--- src/rtl/uart_pkg.sv ---
// Shared definitions for the UART transmit path: FSM state encodings and
// line/parity level constants.
package uart_pkg;

  typedef enum logic [2:0] {
    IDLE   = 3'b000,
    START  = 3'b001,
    DATA   = 3'b010,
    PARITY = 3'b011,
    STOP   = 3'b100
  } tx_state_t;

  localparam logic PAR_EVEN   = 1'b0;
  localparam logic PAR_ODD    = 1'b1;

  localparam logic LINE_IDLE  = 1'b1;
  localparam logic LINE_START = 1'b0;

endpackage

--- src/rtl/uart_baud_tick.sv ---
// Loadable baud down-counter: after a load of div the tick is asserted in
// the (div+1)-th clock, i.e. the last clock of the bit period.
module uart_baud_tick #(
  parameter int DIV_WIDTH = 16
) (
  input  logic                 i_clk,
  input  logic                 i_rst_n,
  input  logic                 i_load,
  input  logic [DIV_WIDTH-1:0] i_div,
  output logic                 o_tick
);

  logic [DIV_WIDTH-1:0] cnt_q;

  always_ff @(posedge i_clk or negedge i_rst_n) begin
    if (!i_rst_n) begin
      cnt_q <= '0;
    end else if (i_load) begin
      cnt_q <= i_div;
    end else if (cnt_q != '0) begin
      cnt_q <= cnt_q - 1'b1;
    end
  end

  assign o_tick = (cnt_q == '0);

endmodule

--- src/rtl/uart_tx_frame.sv ---
// UART transmitter: start bit, DATA_WIDTH data bits LSB first, optional
// parity, one or two stop bits; format and divisor latched per frame.
module uart_tx_frame
  import uart_pkg::*;
#(
  parameter int DATA_WIDTH = 8,
  parameter int DIV_WIDTH  = 16
) (
  input  logic                  i_clk,
  input  logic                  i_rst_n,
  input  logic [DATA_WIDTH-1:0] i_data,
  input  logic                  i_data_valid,
  output logic                  o_ready,
  input  logic                  i_par_en,
  input  logic                  i_par_odd,
  input  logic                  i_two_stop,
  input  logic [DIV_WIDTH-1:0]  i_baud_div,
  output logic                  o_tx,
  output logic                  o_busy,
  output logic                  o_done
);

  localparam int IDX_W = $clog2(DATA_WIDTH);
  localparam logic [IDX_W-1:0] LAST_IDX = IDX_W'(DATA_WIDTH - 1);

  tx_state_t             state_q, state_d;
  logic [DATA_WIDTH-1:0] shreg_q, shreg_d;
  logic [IDX_W-1:0]      idx_q, idx_d;
  logic                  stop_q, stop_d;
  logic                  par_en_q, par_en_d;
  logic                  par_bit_q, par_bit_d;
  logic                  two_stop_q, two_stop_d;
  logic [DIV_WIDTH-1:0]  div_q, div_d;
  logic                  tx_q, tx_d;
  logic                  done_q, done_d;

  logic                  tick;
  logic                  load;
  logic [DIV_WIDTH-1:0]  load_div;

  // The acceptance edge must load the live divisor, since div_q is only
  // being written on that same edge.
  assign load_div = (state_q == IDLE) ? i_baud_div : div_q;

  uart_baud_tick #(
    .DIV_WIDTH (DIV_WIDTH)
  ) u_baud (
    .i_clk   (i_clk),
    .i_rst_n (i_rst_n),
    .i_load  (load),
    .i_div   (load_div),
    .o_tick  (tick)
  );

  always_comb begin
    state_d    = state_q;
    shreg_d    = shreg_q;
    idx_d      = idx_q;
    stop_d     = stop_q;
    par_en_d   = par_en_q;
    par_bit_d  = par_bit_q;
    two_stop_d = two_stop_q;
    div_d      = div_q;
    tx_d       = tx_q;
    done_d     = 1'b0;
    load       = 1'b0;

    case (state_q)
      IDLE: begin
        tx_d = LINE_IDLE;
        if (i_data_valid) begin
          state_d    = START;
          shreg_d    = i_data;
          par_en_d   = i_par_en;
          par_bit_d  = (^i_data) ^ (i_par_odd == PAR_ODD);
          two_stop_d = i_two_stop;
          div_d      = i_baud_div;
          idx_d      = '0;
          stop_d     = 1'b0;
          tx_d       = LINE_START;
          load       = 1'b1;
        end
      end

      START: begin
        if (tick) begin
          state_d = DATA;
          tx_d    = shreg_q[0];
          load    = 1'b1;
        end
      end

      DATA: begin
        if (tick) begin
          load = 1'b1;
          if (idx_q == LAST_IDX) begin
            if (par_en_q) begin
              state_d = PARITY;
              tx_d    = par_bit_q;
            end else begin
              state_d = STOP;
              tx_d    = LINE_IDLE;
            end
          end else begin
            idx_d   = idx_q + 1'b1;
            shreg_d = shreg_q >> 1;
            tx_d    = shreg_q[1];
          end
        end
      end

      PARITY: begin
        if (tick) begin
          state_d = STOP;
          tx_d    = LINE_IDLE;
          load    = 1'b1;
        end
      end

      STOP: begin
        tx_d = LINE_IDLE;
        if (tick) begin
          if (two_stop_q && !stop_q) begin
            stop_d = 1'b1;
            load   = 1'b1;
          end else begin
            state_d = IDLE;
            done_d  = 1'b1;
          end
        end
      end

      default: begin
        state_d = IDLE;
        tx_d    = LINE_IDLE;
      end
    endcase
  end

  always_ff @(posedge i_clk or negedge i_rst_n) begin
    if (!i_rst_n) begin
      state_q    <= IDLE;
      shreg_q    <= '0;
      idx_q      <= '0;
      stop_q     <= 1'b0;
      par_en_q   <= 1'b0;
      par_bit_q  <= 1'b0;
      two_stop_q <= 1'b0;
      div_q      <= '0;
      tx_q       <= LINE_IDLE;
      done_q     <= 1'b0;
    end else begin
      state_q    <= state_d;
      shreg_q    <= shreg_d;
      idx_q      <= idx_d;
      stop_q     <= stop_d;
      par_en_q   <= par_en_d;
      par_bit_q  <= par_bit_d;
      two_stop_q <= two_stop_d;
      div_q      <= div_d;
      tx_q       <= tx_d;
      done_q     <= done_d;
    end
  end

  assign o_ready = (state_q == IDLE);
  assign o_busy  = (state_q != IDLE);
  assign o_tx    = tx_q;
  assign o_done  = done_q;

endmodule

--- config.mk ---
export PLATFORM = asap7
export DESIGN_NAME = uart_tx_frame
export DESIGN_NICKNAME = d
export VERILOG_FILES = /design/src/rtl/uart_pkg.sv /design/src/rtl/uart_baud_tick.sv /design/src/rtl/uart_tx_frame.sv
export SDC_FILE = /design/constraint.sdc
export NUM_CORES = 1
export LEC_CHECK = 0
export BUFFER_PORTS_ARGS = -buffer_cell BUFx2_ASAP7_75t_R
export CAP_MARGIN = 20
export CORE_MARGIN = 2.5
export CORE_UTILIZATION = 60
export CORNER = WC
export DETAILED_ROUTE_END_ITERATION = 10
export HOLD_SLACK_MARGIN = 10.0
export PLACE_DENSITY_LB_ADDON = 0.12
export SYNTH_ARGS = -nofsm -noshare
export SYNTH_HDL_FRONTEND = slang
export SYNTH_SLANG_ARGS = --single-unit
--- constraint.sdc ---
# times in ps, capacitances in fF
create_clock -name i_clk -period 1210 [get_ports i_clk]
set_input_delay 181.5 -clock i_clk [delete_from_list [all_inputs] [get_ports i_clk]]
set_output_delay 181.5 -clock i_clk [all_outputs]
set_load 1 [all_outputs]
==> run metrics, run 1 <==
Crit Path Class=flip-flop to flip-flop; Slew Limit Fails=0; post-synthesis sequential area ratio=0.4238; clk_skew=11.44 ps; average size of a mapped cell=0.1444 um2; slew margin rel.=0.2255; ANT cells=0; Post-CTS Hold Fix Bufs=0; I/O pin cnt=34; share of cells above drive strength 1=0.2636; Worst-path clk slew=72 ps; Die W=about 14 um; max-cap viol count=0; antenna viol nets, final=0; Largest stage delay, worst path=around 150 ps; reg2reg end=shreg_q[7]; CP cell instances=AND2x4, NAND2x2, INVx4, AND2x4, AOI21x1, NOR2x2, OAI21x1; Worst R2R Path Depth=7; family with the most delay on the worst path=simple AND/OR/NAND/NOR gates; GRT Total Usage=0.05598; Num CTS Buffers=5; Nets=around 420; Detailed Routing Iterations Pass 1=4; DRC Markers=0; worst hold stages=1; vias in the first global route=2908; WP buf/inv=1; Clk Latency, worst-skew pair=between 80 and 90 ps; Hold Crit Start=shreg_q[7]; Final Hold Viols=0; RSZ-0062 raised after global routing=false; global-route wire length before repair=1.427 mm; leading area contributor after synthesis=DFFASRHQNx1; Cell Rows=31; Routed WL per cell=1.969 um; Synth Flop Type=DFFASRHQNx1; fin util=0.7003; H-tree depth=2; Commonest cells post-synth=52 x DFFASRHQNx1, 41 x AO21x1, 35 x NOR2x1; Setup-failing EPs final=0; grt ovf=0; clk sinks=52; final period utilization=0.5554; Core Area=between 70 and 80 um2; Syn Inst Count=322; asr flop ratio synth=1.000; Synth Cell Area=46.51 um2; worst reg2reg setup slack=538 ps; Initial DRC Count=62; largest net degree at the start of global routing=36; Yosys reg bits=52; HPWL after DPL=656.6 um; Setup TNS Final=0 ps; Tightest Pin Transition=247.8 ps; Leak Pwr=~440 nW; count of unique library cells instantiated by Yosys=33; Die Span Y=around 14 um; IR drop worst, VDD=1.041 mV; clock buffer depth=2; Final GP Congestion=0.5447; worst hold endpoint=shreg_q[7]; root buf cell=BUFx2; Crit Path Max Fanout=35; PostCTS Resize Cnt=0; Critical Path RT=1268 ps; CP Launch Type=flip-flop; Routed WL=884 um; vias=3121; fillers=406; Post-CTS Setup Inserts=0; reg-to-reg startpoint=state_q[1]; PortBufs=33; Max Freq=1.488 GHz; Tmin final=672.0 ps; Hold Path Class=flip-flop to flip-flop; vias per inst=between 6 and 7; Pwr per Cell Area=4350 nW/um2; status=finished, final reports clean; top-area cell type share of the netlist area=0.4238; CTS tree=built; CP arrival=around 730 ps; most frequent cell after synthesis=DFFASRHQNx1; Area growth syn-to-layout=10.25%; die footprint=190.6 um2; Initial Utilization=0.6352; CP max stage cell=DFFASRHQNx1; CP endpoint kind=flip-flop; Yosys warning total=1; Fin Hold WS=80.38 ps; Synth area leaders=DFFASRHQNx1 42%, AO21x1 7.7%, NOR2x1 6.6%; most frequent CP cell=AND2x4
-- flip-flops by register name (all words and copies together), names as in the netlist --
signal / count
idx_q: 3
par_bit_q: 1
div_q: 16
state_q: 3
shreg_q: 8
stop_q: 1
u_baud.cnt_q: 16
o_tx: 1
two_stop_q: 1
o_done: 1
par_en_q: 1
-- power by group --
group	switching (mW)	internal, mW
registers	0.0187	0.0650
logic	0.0584	0.0610
clock network	0.0128	0.00676
-- cells by family (layout without fill, tap and decap cells) --
family	Yosys count	count (layout)	share of synthesized area
simple gates	109	109	0.2185
compound gates	100	100	0.2248
flops	52	52	0.4238
buf+inv	41	55	0.06646
xor+xnor	19	19	0.06552
other cells	1	52	0.0009404
-- metal layers --
layer,routed length (um),GRT usage,part of all wire
M5,45,0.02288,0.051
M7,0,0,0
M6,0,0,0
M2,312,0.1164,0.35
M4,74,0.01573,0.084
M3,452,0.1168,0.51
-- cells in the final DEF (no fill, tap or decap), types with 3 or more instances in the layout --
master	count
DFFASRHQNx1	52
TIEHIx1	52
AO21x1	41
BUFx2	39
NOR2x1	35
NAND2x1	19
OA21x2	18
AOI21x1	18
OR3x1	17
XNOR2x2	16
INVx1	12
AND3x1	12
AO32x1	8
OA211x2	8
AND4x1	7
OR2x2	5
AND2x4	3
AND2x2	3
XOR2x2	3
-- stage by stage --
step | cells | worst slack (ps) | power [mW] | cell area (um2)
after floorplan | 373 | 698.6 | 0.2035 | 48.74
after global placement | 441 | 572.9 | 0.2016 | 50.55
after detailed placement | 441 | 557.7 | 0.2034 | 50.55
after CTS | 449 | 544.1 | 0.2226 | 51.28
after global routing | 449 | 501.5 | 0.2317 | 51.28
final | 449 | 538.0 | 0.2230 | 51.28
-- layout make-up --
cell class	count	area, um2	share of cell area
clock inverters	2	0.1604	0.003128
tie cells	52	2.274	0.04436
well taps	62	1.808	0.03526
repair buffers	34	2.479	0.04834
multi-input cells	228	23.66	0.4615
clock buffers	6	0.5686	0.01109
inverters	13	0.6124	0.01194
flip-flops and latches	52	19.71	0.3844
-- worst max path at each step --
stage	slack (ps)	startpoint	cells past startpoint	end
2_1_floorplan	699	state_q[0]	5	o_ready
3_3_place_gp	573	state_q[1]	7	shreg_q[7]
3_5_place_dp	558	state_q[1]	7	idx_q[0]
4_1_cts	544	state_q[1]	7	shreg_q[7]
5_1_grt	501	state_q[1]	7	shreg_q[7]
6_report	538	state_q[1]	7	shreg_q[7]
-- worst reg2reg max path: cells and delay by family, from the launching register on --
kind / cells / stage delay (ps)
simple gates: 4 / 290
buf+inv: 1 / 67
compound gates: 2 / 136
flops: 1 / 150
(Power assumes the default switching activity.)
==> run 2, diff against run 1 <==
ABC_AREA = 1   (was unset)
CORE_UTILIZATION = 54   (was 60)
clock period = 610 ps   (was 1210 ps; I/O delays follow)
==> run 2 against run 1 <==
Compared with the run above: sequential share of layout area is 2.7 points lower; non-clock buffer count is 4 higher; count of clock-buffer cells in the layout stayed put; via count is 2.8% higher; utilization is 6.5 points lower; clock skew is 1.6 ps lower; combinational power is 130% higher; clock power is 79% higher; sequential cell count stayed put; die area is 10% higher; register-to-register slack worse by 450 ps; critical path type is now flip-flop to output pin; critical endpoint is now o_busy; largest cell class unchanged.
==> run metrics, run 2 <==
antenna viol nets, final=0 (unchanged); HPWL after DPL=658.4 um (was 656.6 um); Cell Count, Final, Fillers Out=512 (was 449); Synth area leaders=DFFASRHQNx1 40%, NAND2x1 11%, AO21x1 10% (was DFFASRHQNx1 42%, AO21x1 7.7%, NOR2x1 6.6%); Clk Latency, worst-skew pair=88 ps (was 89 ps); Slew Limit Fails=0 (unchanged); CTS tree=built (unchanged); share of cells above drive strength 1=0.1937 (was 0.2636); CP cell instances=INVx1, NOR2x1, BUFx3, INVx1, BUFx2 (was AND2x4, NAND2x2, INVx4, AND2x4, AOI21x1, NOR2x2, OAI21x1); Tightest Pin Transition=209.1 ps (was 247.8 ps); Critical Path RT=519 ps (was 1268 ps); Tmin final=563.4 ps; PostCTS Resize Cnt=0 (unchanged); PortBufs=33 (unchanged); Hold Path Class=input pin to flip-flop (was flip-flop to flip-flop); Setup-failing EPs final=0 (unchanged); Num CTS Buffers=5 (unchanged); Post-CTS Setup Inserts=0 (unchanged); root buf cell=BUFx2 (unchanged); max-cap viol count=0 (unchanged); Final Hold Viols=0 (unchanged); Worst-path clk slew=74 ps (was 72 ps); Max Freq=1.775 GHz; Synth Cell Area=48.77 um2 (was 46.51 um2); Crit Path Class=flip-flop to output pin (was flip-flop to flip-flop); Detailed Routing Iterations Pass 1=4 (unchanged); placed insts=504 (was 441); CP max stage cell=DFFASRHQNx1 (unchanged); Yosys reg bits=52 (unchanged); most frequent cells in the layout=59 x NAND2x1, 56 x AO21x1, 52 x DFFASRHQNx1, 52 x TIEHIx1, 51 x NOR2x1 (was 52 x DFFASRHQNx1, 52 x TIEHIx1, 41 x AO21x1); post-synthesis sequential area ratio=0.4042 (was 0.4238); Core Area=86.75 um2 (was 73.22 um2); Yosys warning total=1 (unchanged); count of unique library cells instantiated by Yosys=26 (was 33); M3 Use GR=0.09217 (was 0.1168); grt M4 use=0.02189 (was 0.01573); ANT cells=0 (unchanged); Setup TNS Final=0 ps (unchanged); CP arrival=472 ps (was 730 ps); Pwr per Cell Area=8636 nW/um2 (was 4350 nW/um2); M2 usage=0.1146 (was 0.1164); RSZ-0062 raised after global routing=false (unchanged); status=finished, final reports clean (unchanged); average size of a mapped cell=0.1347 um2 (was 0.1444 um2); clock buffer depth=2 (unchanged); vias in the first global route=3008 (was 2908); clk sinks=52 (unchanged); leading area contributor after synthesis=DFFASRHQNx1 (unchanged); vias per inst=6.268 (was 6.951); Area growth syn-to-layout=13.09% (was 10.25%); vias=3209 (was 3121); Syn Inst Count=362 (was 322); CP endpoint kind=output pin (was flip-flop); Cell Rows=34 (was 31); GRT Total Usage=0.05072 (was 0.05598); worst setup margin=46.64 ps (was 538.0 ps); asr flop ratio synth=1.000 (unchanged); H-tree depth=2 (unchanged); largest net degree at the start of global routing=38 (was 36); top-area cell type share of the netlist area=0.4042 (was 0.4238); fin util=0.6358 (was 0.7003); grt ovf=0 (unchanged); clk_skew=9.797 ps (was 11.44 ps); final period utilization=0.9235; Crit Path Max Fanout=37 (was 35); Synth Flop Type=DFFASRHQNx1 (unchanged); Initial DRC Count=49 (was 62); slew margin rel.=0.3467 (was 0.2255); Post-Place Worst Slack=98.89 ps (was 557.7 ps); global-route wire length before repair=1.416 mm (was 1.427 mm); Final Cell Area=55.16 um2 (was 51.28 um2); Routed WL per cell=1.666 um (was 1.969 um); largest registers=div_q (16), u_baud.cnt_q (16), shreg_q (8) (unchanged); Commonest cells post-synth=59 x NAND2x1, 56 x AO21x1, 52 x DFFASRHQNx1 (was 52 x DFFASRHQNx1, 41 x AO21x1, 35 x NOR2x1); Final GP Congestion=0.5603 (was 0.5447); DRC Markers=0 (unchanged); most frequent cell after synthesis=NAND2x1 (was DFFASRHQNx1); most common cell after layout, fill and taps aside=NAND2x1; Die W=14.50 um (was 13.80 um); most frequent CP cell=INVx1 (was AND2x4); GRT busiest layer=M2 (was M3); Nets=473 (was 416); Routed WL=853 um (was 884 um); Die Span Y=14.50 um (was 13.80 um); die footprint=210.3 um2 (was 190.6 um2); Leak Pwr=466.6 nW (was 436.2 nW); Initial Utilization=0.5622 (was 0.6352); I/O pin cnt=34 (unchanged); CP Launch Type=flip-flop (unchanged); Post-CTS Hold Fix Bufs=0 (unchanged); dpl cell area=54.53 um2 (was 50.55 um2); Largest stage delay, worst path=128 ps (was 150 ps); IR drop worst, VDD=2.386 mV (was 1.041 mV)
[run 2: cell count changes after synthesis, sizes merged, moves of 8 or more]
cell	before	now
NAND2	20	65
AO32	8	0
OAI21	2	23
OA21	18	6
OA211	8	0
NOR2	36	53
INV	13	26
OR3	17	3
XNOR2	16	3
AO21	41	56
BUF	28	15
[run 2: worst paths after layout]
path	startpoint	cells past startpoint	slack (ps)	to
min reg2reg	stop_q	1	82	stop_q
max	state_q[2]	5	47	o_busy
max reg2reg	u_baud.cnt_q[12]	9	84	shreg_q[1]
min in group asynchronous	i_rst_n	1	29	u_baud.cnt_q[14]
min	i_baud_div[1]	2	21	div_q[1]
max in group asynchronous	i_rst_n	2	426	div_q[15]
[run 2: metrics by stage]
stage	hold WS, ps	power, mW
finish	21.18	0.4763
global route	11.82	0.4989
CTS	18.21	0.4784
detailed placement	85.44	0.4434
global placement	84.54	0.4410
floorplan	48.66	0.4174
[run 2: kinds of logic (layout without fill, tap and decap cells)]
family	Yosys count	in the layout	share of synthesized area
flip-flops	52	52	0.4042
AND/OR/NAND/NOR	149	149	0.2813
other	1	52	0.0008969
AO/OA/AOI/OAI	107	107	0.2242
buffers and inverters	41	72	0.04993
XOR/XNOR	12	12	0.03946
[run 2: power by group]
group / switching [mW] / internal, mW / total, mW
sequential: 0.0345 / 0.130 / 0.165
combinational: 0.154 / 0.122 / 0.277
clock: 0.0254 / 0.00957 / 0.0350
[run 2: area by class of cell]
type / count / area [um2]
clock inverter: 2 / 0.1895
clock buffer: 6 / 0.4374
timing repair buffer: 38 / 2.814
inverter: 26 / 1.166
tap: 68 / 1.983
multi-input combinational: 268 / 26.58
tie: 52 / 2.274
sequential: 52 / 19.71
fill: 489 / 31.59
[run 2: metal layers]
metal / up-vias / wire length, um
M1: 1283 / -
M2: 1737 / 334
M3: 155 / 379
M4: 34 / 93
M5: 0 / 46
M6: 0 / 0
M7: - / 0
[run 2: critical path, delay by kind of cell, from the launching register on]
family / cells / cell delay, ps
and+or+nand+nor: 1 / 33
DFF: 1 / 128
buffers and inverters: 4 / 222
==> run 3, diff against run 2 <==
CORE_UTILIZATION = 55   (was 54)
SYNTH_HIERARCHICAL = 1   (was unset)
SYNTH_MINIMUM_KEEP_SIZE = 0   (was unset)
==> run 3 against run 2 <==
Compared with the run above: worst setup slack worse by 7.2 ps; critical path type is now flip-flop to flip-flop; highest routed layer unchanged; fmax fell by 1.3%; utilization down 0.23 points.
==> run metrics, run 3 <==
status=finished, final reports clean (unchanged); clk sinks=52 (unchanged); Max Freq=1.753 GHz (was 1.775 GHz); PortBufs=33 (unchanged); vias=3435 (was 3209); Hold Path Class=input pin to flip-flop (unchanged); clk_skew=12.11 ps (was 9.797 ps); Num CTS Buffers=5 (unchanged); Area growth syn-to-layout=11.62% (was 13.09%); grt ovf=0 (unchanged); family with the most delay on the worst path=simple AND/OR/NAND/NOR gates (was buffers and inverters); average size of a mapped cell=0.1309 um2 (was 0.1347 um2); dpl cell area=56.93 um2 (was 54.53 um2); most frequent cells in the layout=69 x NAND2x1, 52 x DFFASRHQNx1, 52 x TIEHIx1 (was 59 x NAND2x1, 56 x AO21x1, 52 x DFFASRHQNx1, 52 x TIEHIx1, 51 x NOR2x1); placed insts=536 (was 504); M3 Use GR=0.1039 (was 0.09217); top-area cell type share of the netlist area=0.3802 (was 0.4042); Setup-failing EPs final=0 (unchanged); count of unique library cells instantiated by Yosys=34 (was 26); Die Span Y=14.71 um (was 14.50 um); Setup TNS Final=0 ps (unchanged); most frequent cell after synthesis=NAND2x1 (unchanged); Tmin final=570.6 ps (was 563.4 ps); vias per inst=6.303 (was 6.268); Post-CTS Setup Inserts=0 (unchanged); Worst-path clk slew=80 ps (was 74 ps); post-synthesis sequential area ratio=0.3802 (was 0.4042); max-cap viol count=0 (unchanged); Fin Hold WS=22.33 ps (was 21.18 ps); Detailed Routing Iterations Pass 1=2 (was 4); DRC Markers=0 (unchanged); reg-to-reg startpoint=u_baud/cnt_q[8] (was u_baud.cnt_q[12]); CP endpoint kind=flip-flop (was output pin); clock buffer depth=2 (unchanged); Cell Count, Final, Fillers Out=545 (was 512); Syn Inst Count=396 (was 362); Largest stage delay, worst path=136 ps (was 128 ps); Final Hold Viols=0 (unchanged); Initial Utilization=0.5676 (was 0.5622); multi-input logic area=28.24 um2 (was 26.58 um2); asr flop ratio synth=1.000 (unchanged); grt M4 use=0.01939 (was 0.02189); CP max stage cell=DFFASRHQNx1 (unchanged); WP buf/inv=2 (was 4); CP Depth=11 (was 5); Initial DRC Count=33 (was 49); largest registers=div_q (16), u_baud/cnt_q (16), shreg_q (8) (was div_q (16), u_baud.cnt_q (16), shreg_q (8)); Yosys warning total=33 (was 1); largest net degree at the start of global routing=39 (was 38); slew margin rel.=0.4526 (was 0.3467); I/O pin cnt=34 (unchanged); share of cells above drive strength 1=0.2316 (was 0.1937); RSZ-0062 raised after global routing=false (unchanged); Leak Pwr=501.1 nW (was 466.6 nW); Critical Path Start=u_baud/cnt_q[8] (was state_q[2]); CP arrival=633 ps (was 472 ps); HPWL after DPL=715.6 um (was 658.4 um); final period utilization=0.9354 (was 0.9235); CTS tree=built (unchanged); Tightest Pin Transition=175.2 ps (was 209.1 ps); GRT busiest layer=M2 (unchanged); Cell Rows=35 (was 34); Seq. cell area=19.71 um2 (unchanged); Slew Limit Fails=0 (unchanged); overall power=0.4650 mW (was 0.4763 mW); Clk Latency, worst-skew pair=90 ps (was 88 ps); root buf cell=BUFx2 (unchanged); Crit Path Max Fanout=5 (was 37); Crit Path Class=flip-flop to flip-flop (was flip-flop to output pin); worst setup margin=39.40 ps (was 46.64 ps); Synth area leaders=DFFASRHQNx1 38%, NAND2x1 12%, NOR2x1 8.4% (was DFFASRHQNx1 40%, NAND2x1 11%, AO21x1 10%); antenna viol nets, final=0 (unchanged); Commonest cells post-synth=69 x NAND2x1, 52 x DFFASRHQNx1, 50 x NOR2x1 (was 59 x NAND2x1, 56 x AO21x1, 52 x DFFASRHQNx1); most common cell after layout, fill and taps aside=NAND2x1 (unchanged); H-tree depth=2 (unchanged); Nets=504 (was 473); Worst Setup EP=state_q[0] (was o_busy); reg2reg end=state_q[0] (was shreg_q[1]); Final Cell Area=57.87 um2 (was 55.16 um2); Critical Path RT=673 ps (was 519 ps); CP Launch Type=flip-flop (unchanged); fillers=529 (was 489); GRT Total Usage=0.05234 (was 0.05072); Routed WL per cell=1.662 um (was 1.666 um); IR drop worst, VDD=3.226 mV (was 2.386 mV); Final GP Congestion=0.5868 (was 0.5603); Post-Place Worst Slack=56.44 ps (was 98.89 ps); Synth Flop Type=DFFASRHQNx1 (unchanged); M2 usage=0.1174 (was 0.1146); CP cell instances=NAND2x1, NOR2x1, INVx1, NOR3x1, AND3x1, INVx1, AND3x1, NOR2x1, AND3x1, NAND2x1, NAND2x1 (was INVx1, NOR2x1, BUFx3, INVx1, BUFx2); ANT cells=0 (unchanged); leading area contributor after synthesis=DFFASRHQNx1 (unchanged); vias in the first global route=3250 (was 3008); Worst R2R Path Depth=11 (was 9); fin util=0.6335 (was 0.6358); Synth Cell Area=51.85 um2 (was 48.77 um2); global-route wire length before repair=1.513 mm (was 1.416 mm); Routed WL=906 um (was 853 um); Yosys reg bits=52 (unchanged); Die W=14.71 um (was 14.50 um); Pwr per Cell Area=8036 nW/um2 (was 8636 nW/um2); worst reg2reg setup slack=39 ps (was 84 ps); die footprint=216.4 um2 (was 210.3 um2); Core Area=91.34 um2 (was 86.75 um2)
[run 3: area by class of cell]
type | count | share of cell area
multi-input cells | 284 | 0.4880
flip-flops and latches | 52 | 0.3406
repair buffers | 40 | 0.05115
tie cells | 52 | 0.03930
well taps | 70 | 0.03527
inverters | 39 | 0.03074
clock buffers | 7 | 0.01285
clock inverters | 1 | 0.002016
[run 3: report_power, final]
group	leakage (nW)	switching, mW	internal [mW]
Clock	14.4	0.0260	0.0175
Combinational	360	0.142	0.114
Sequential	127	0.0353	0.130
Total	501	0.203	0.261
[run 3: worst register-to-register path: stages, from the launching register on]
cell	delay (ps)
DFFASRHQNx1	136
NAND2x1	27
NOR2x1	45
INVx1	29
NOR3x1	34
AND3x1	57
INVx1	26
AND3x1	42
NOR2x1	43
AND3x1	64
NAND2x1	23
NAND2x1	18
[run 3: timing repair]
action / 4_1_cts / 5_1_grt
hold buffers: 0 / 1
endpoints found under the setup margin: 0 / 0
gates resized for setup: 0 / 0
endpoints found under the hold margin: 0 / 4
[run 3: worst min path at each step]
stage                               from          to  slack (ps)  cells after the start
after floorplan                  i_rst_n        o_tx          49                      0
after global placement        shreg_q[7]  shreg_q[7]          84                      1
after detailed placement      shreg_q[7]  shreg_q[7]          85                      1
after CTS                        i_rst_n   div_q[10]          10                      1
after global routing       i_baud_div[4]    div_q[4]          17                      2
final                     i_baud_div[10]   div_q[10]          22                      2
[run 3: logic make-up after synthesis]
logic type      Yosys count  synth area share
compound gates          114            0.2283
xor+xnor                  6           0.01856
simple gates            164            0.2978
flops                    52            0.3802
other cells               2          0.001687
buf+inv                  58           0.07340
[run 3: per-layer routing]
layer | vias up | wire length [um]
M1 | 1374 | -
M2 | 1887 | 357
M3 | 152 | 434
M4 | 22 | 82
M5 | 0 | 31
M6 | 0 | 0
M7 | - | 0
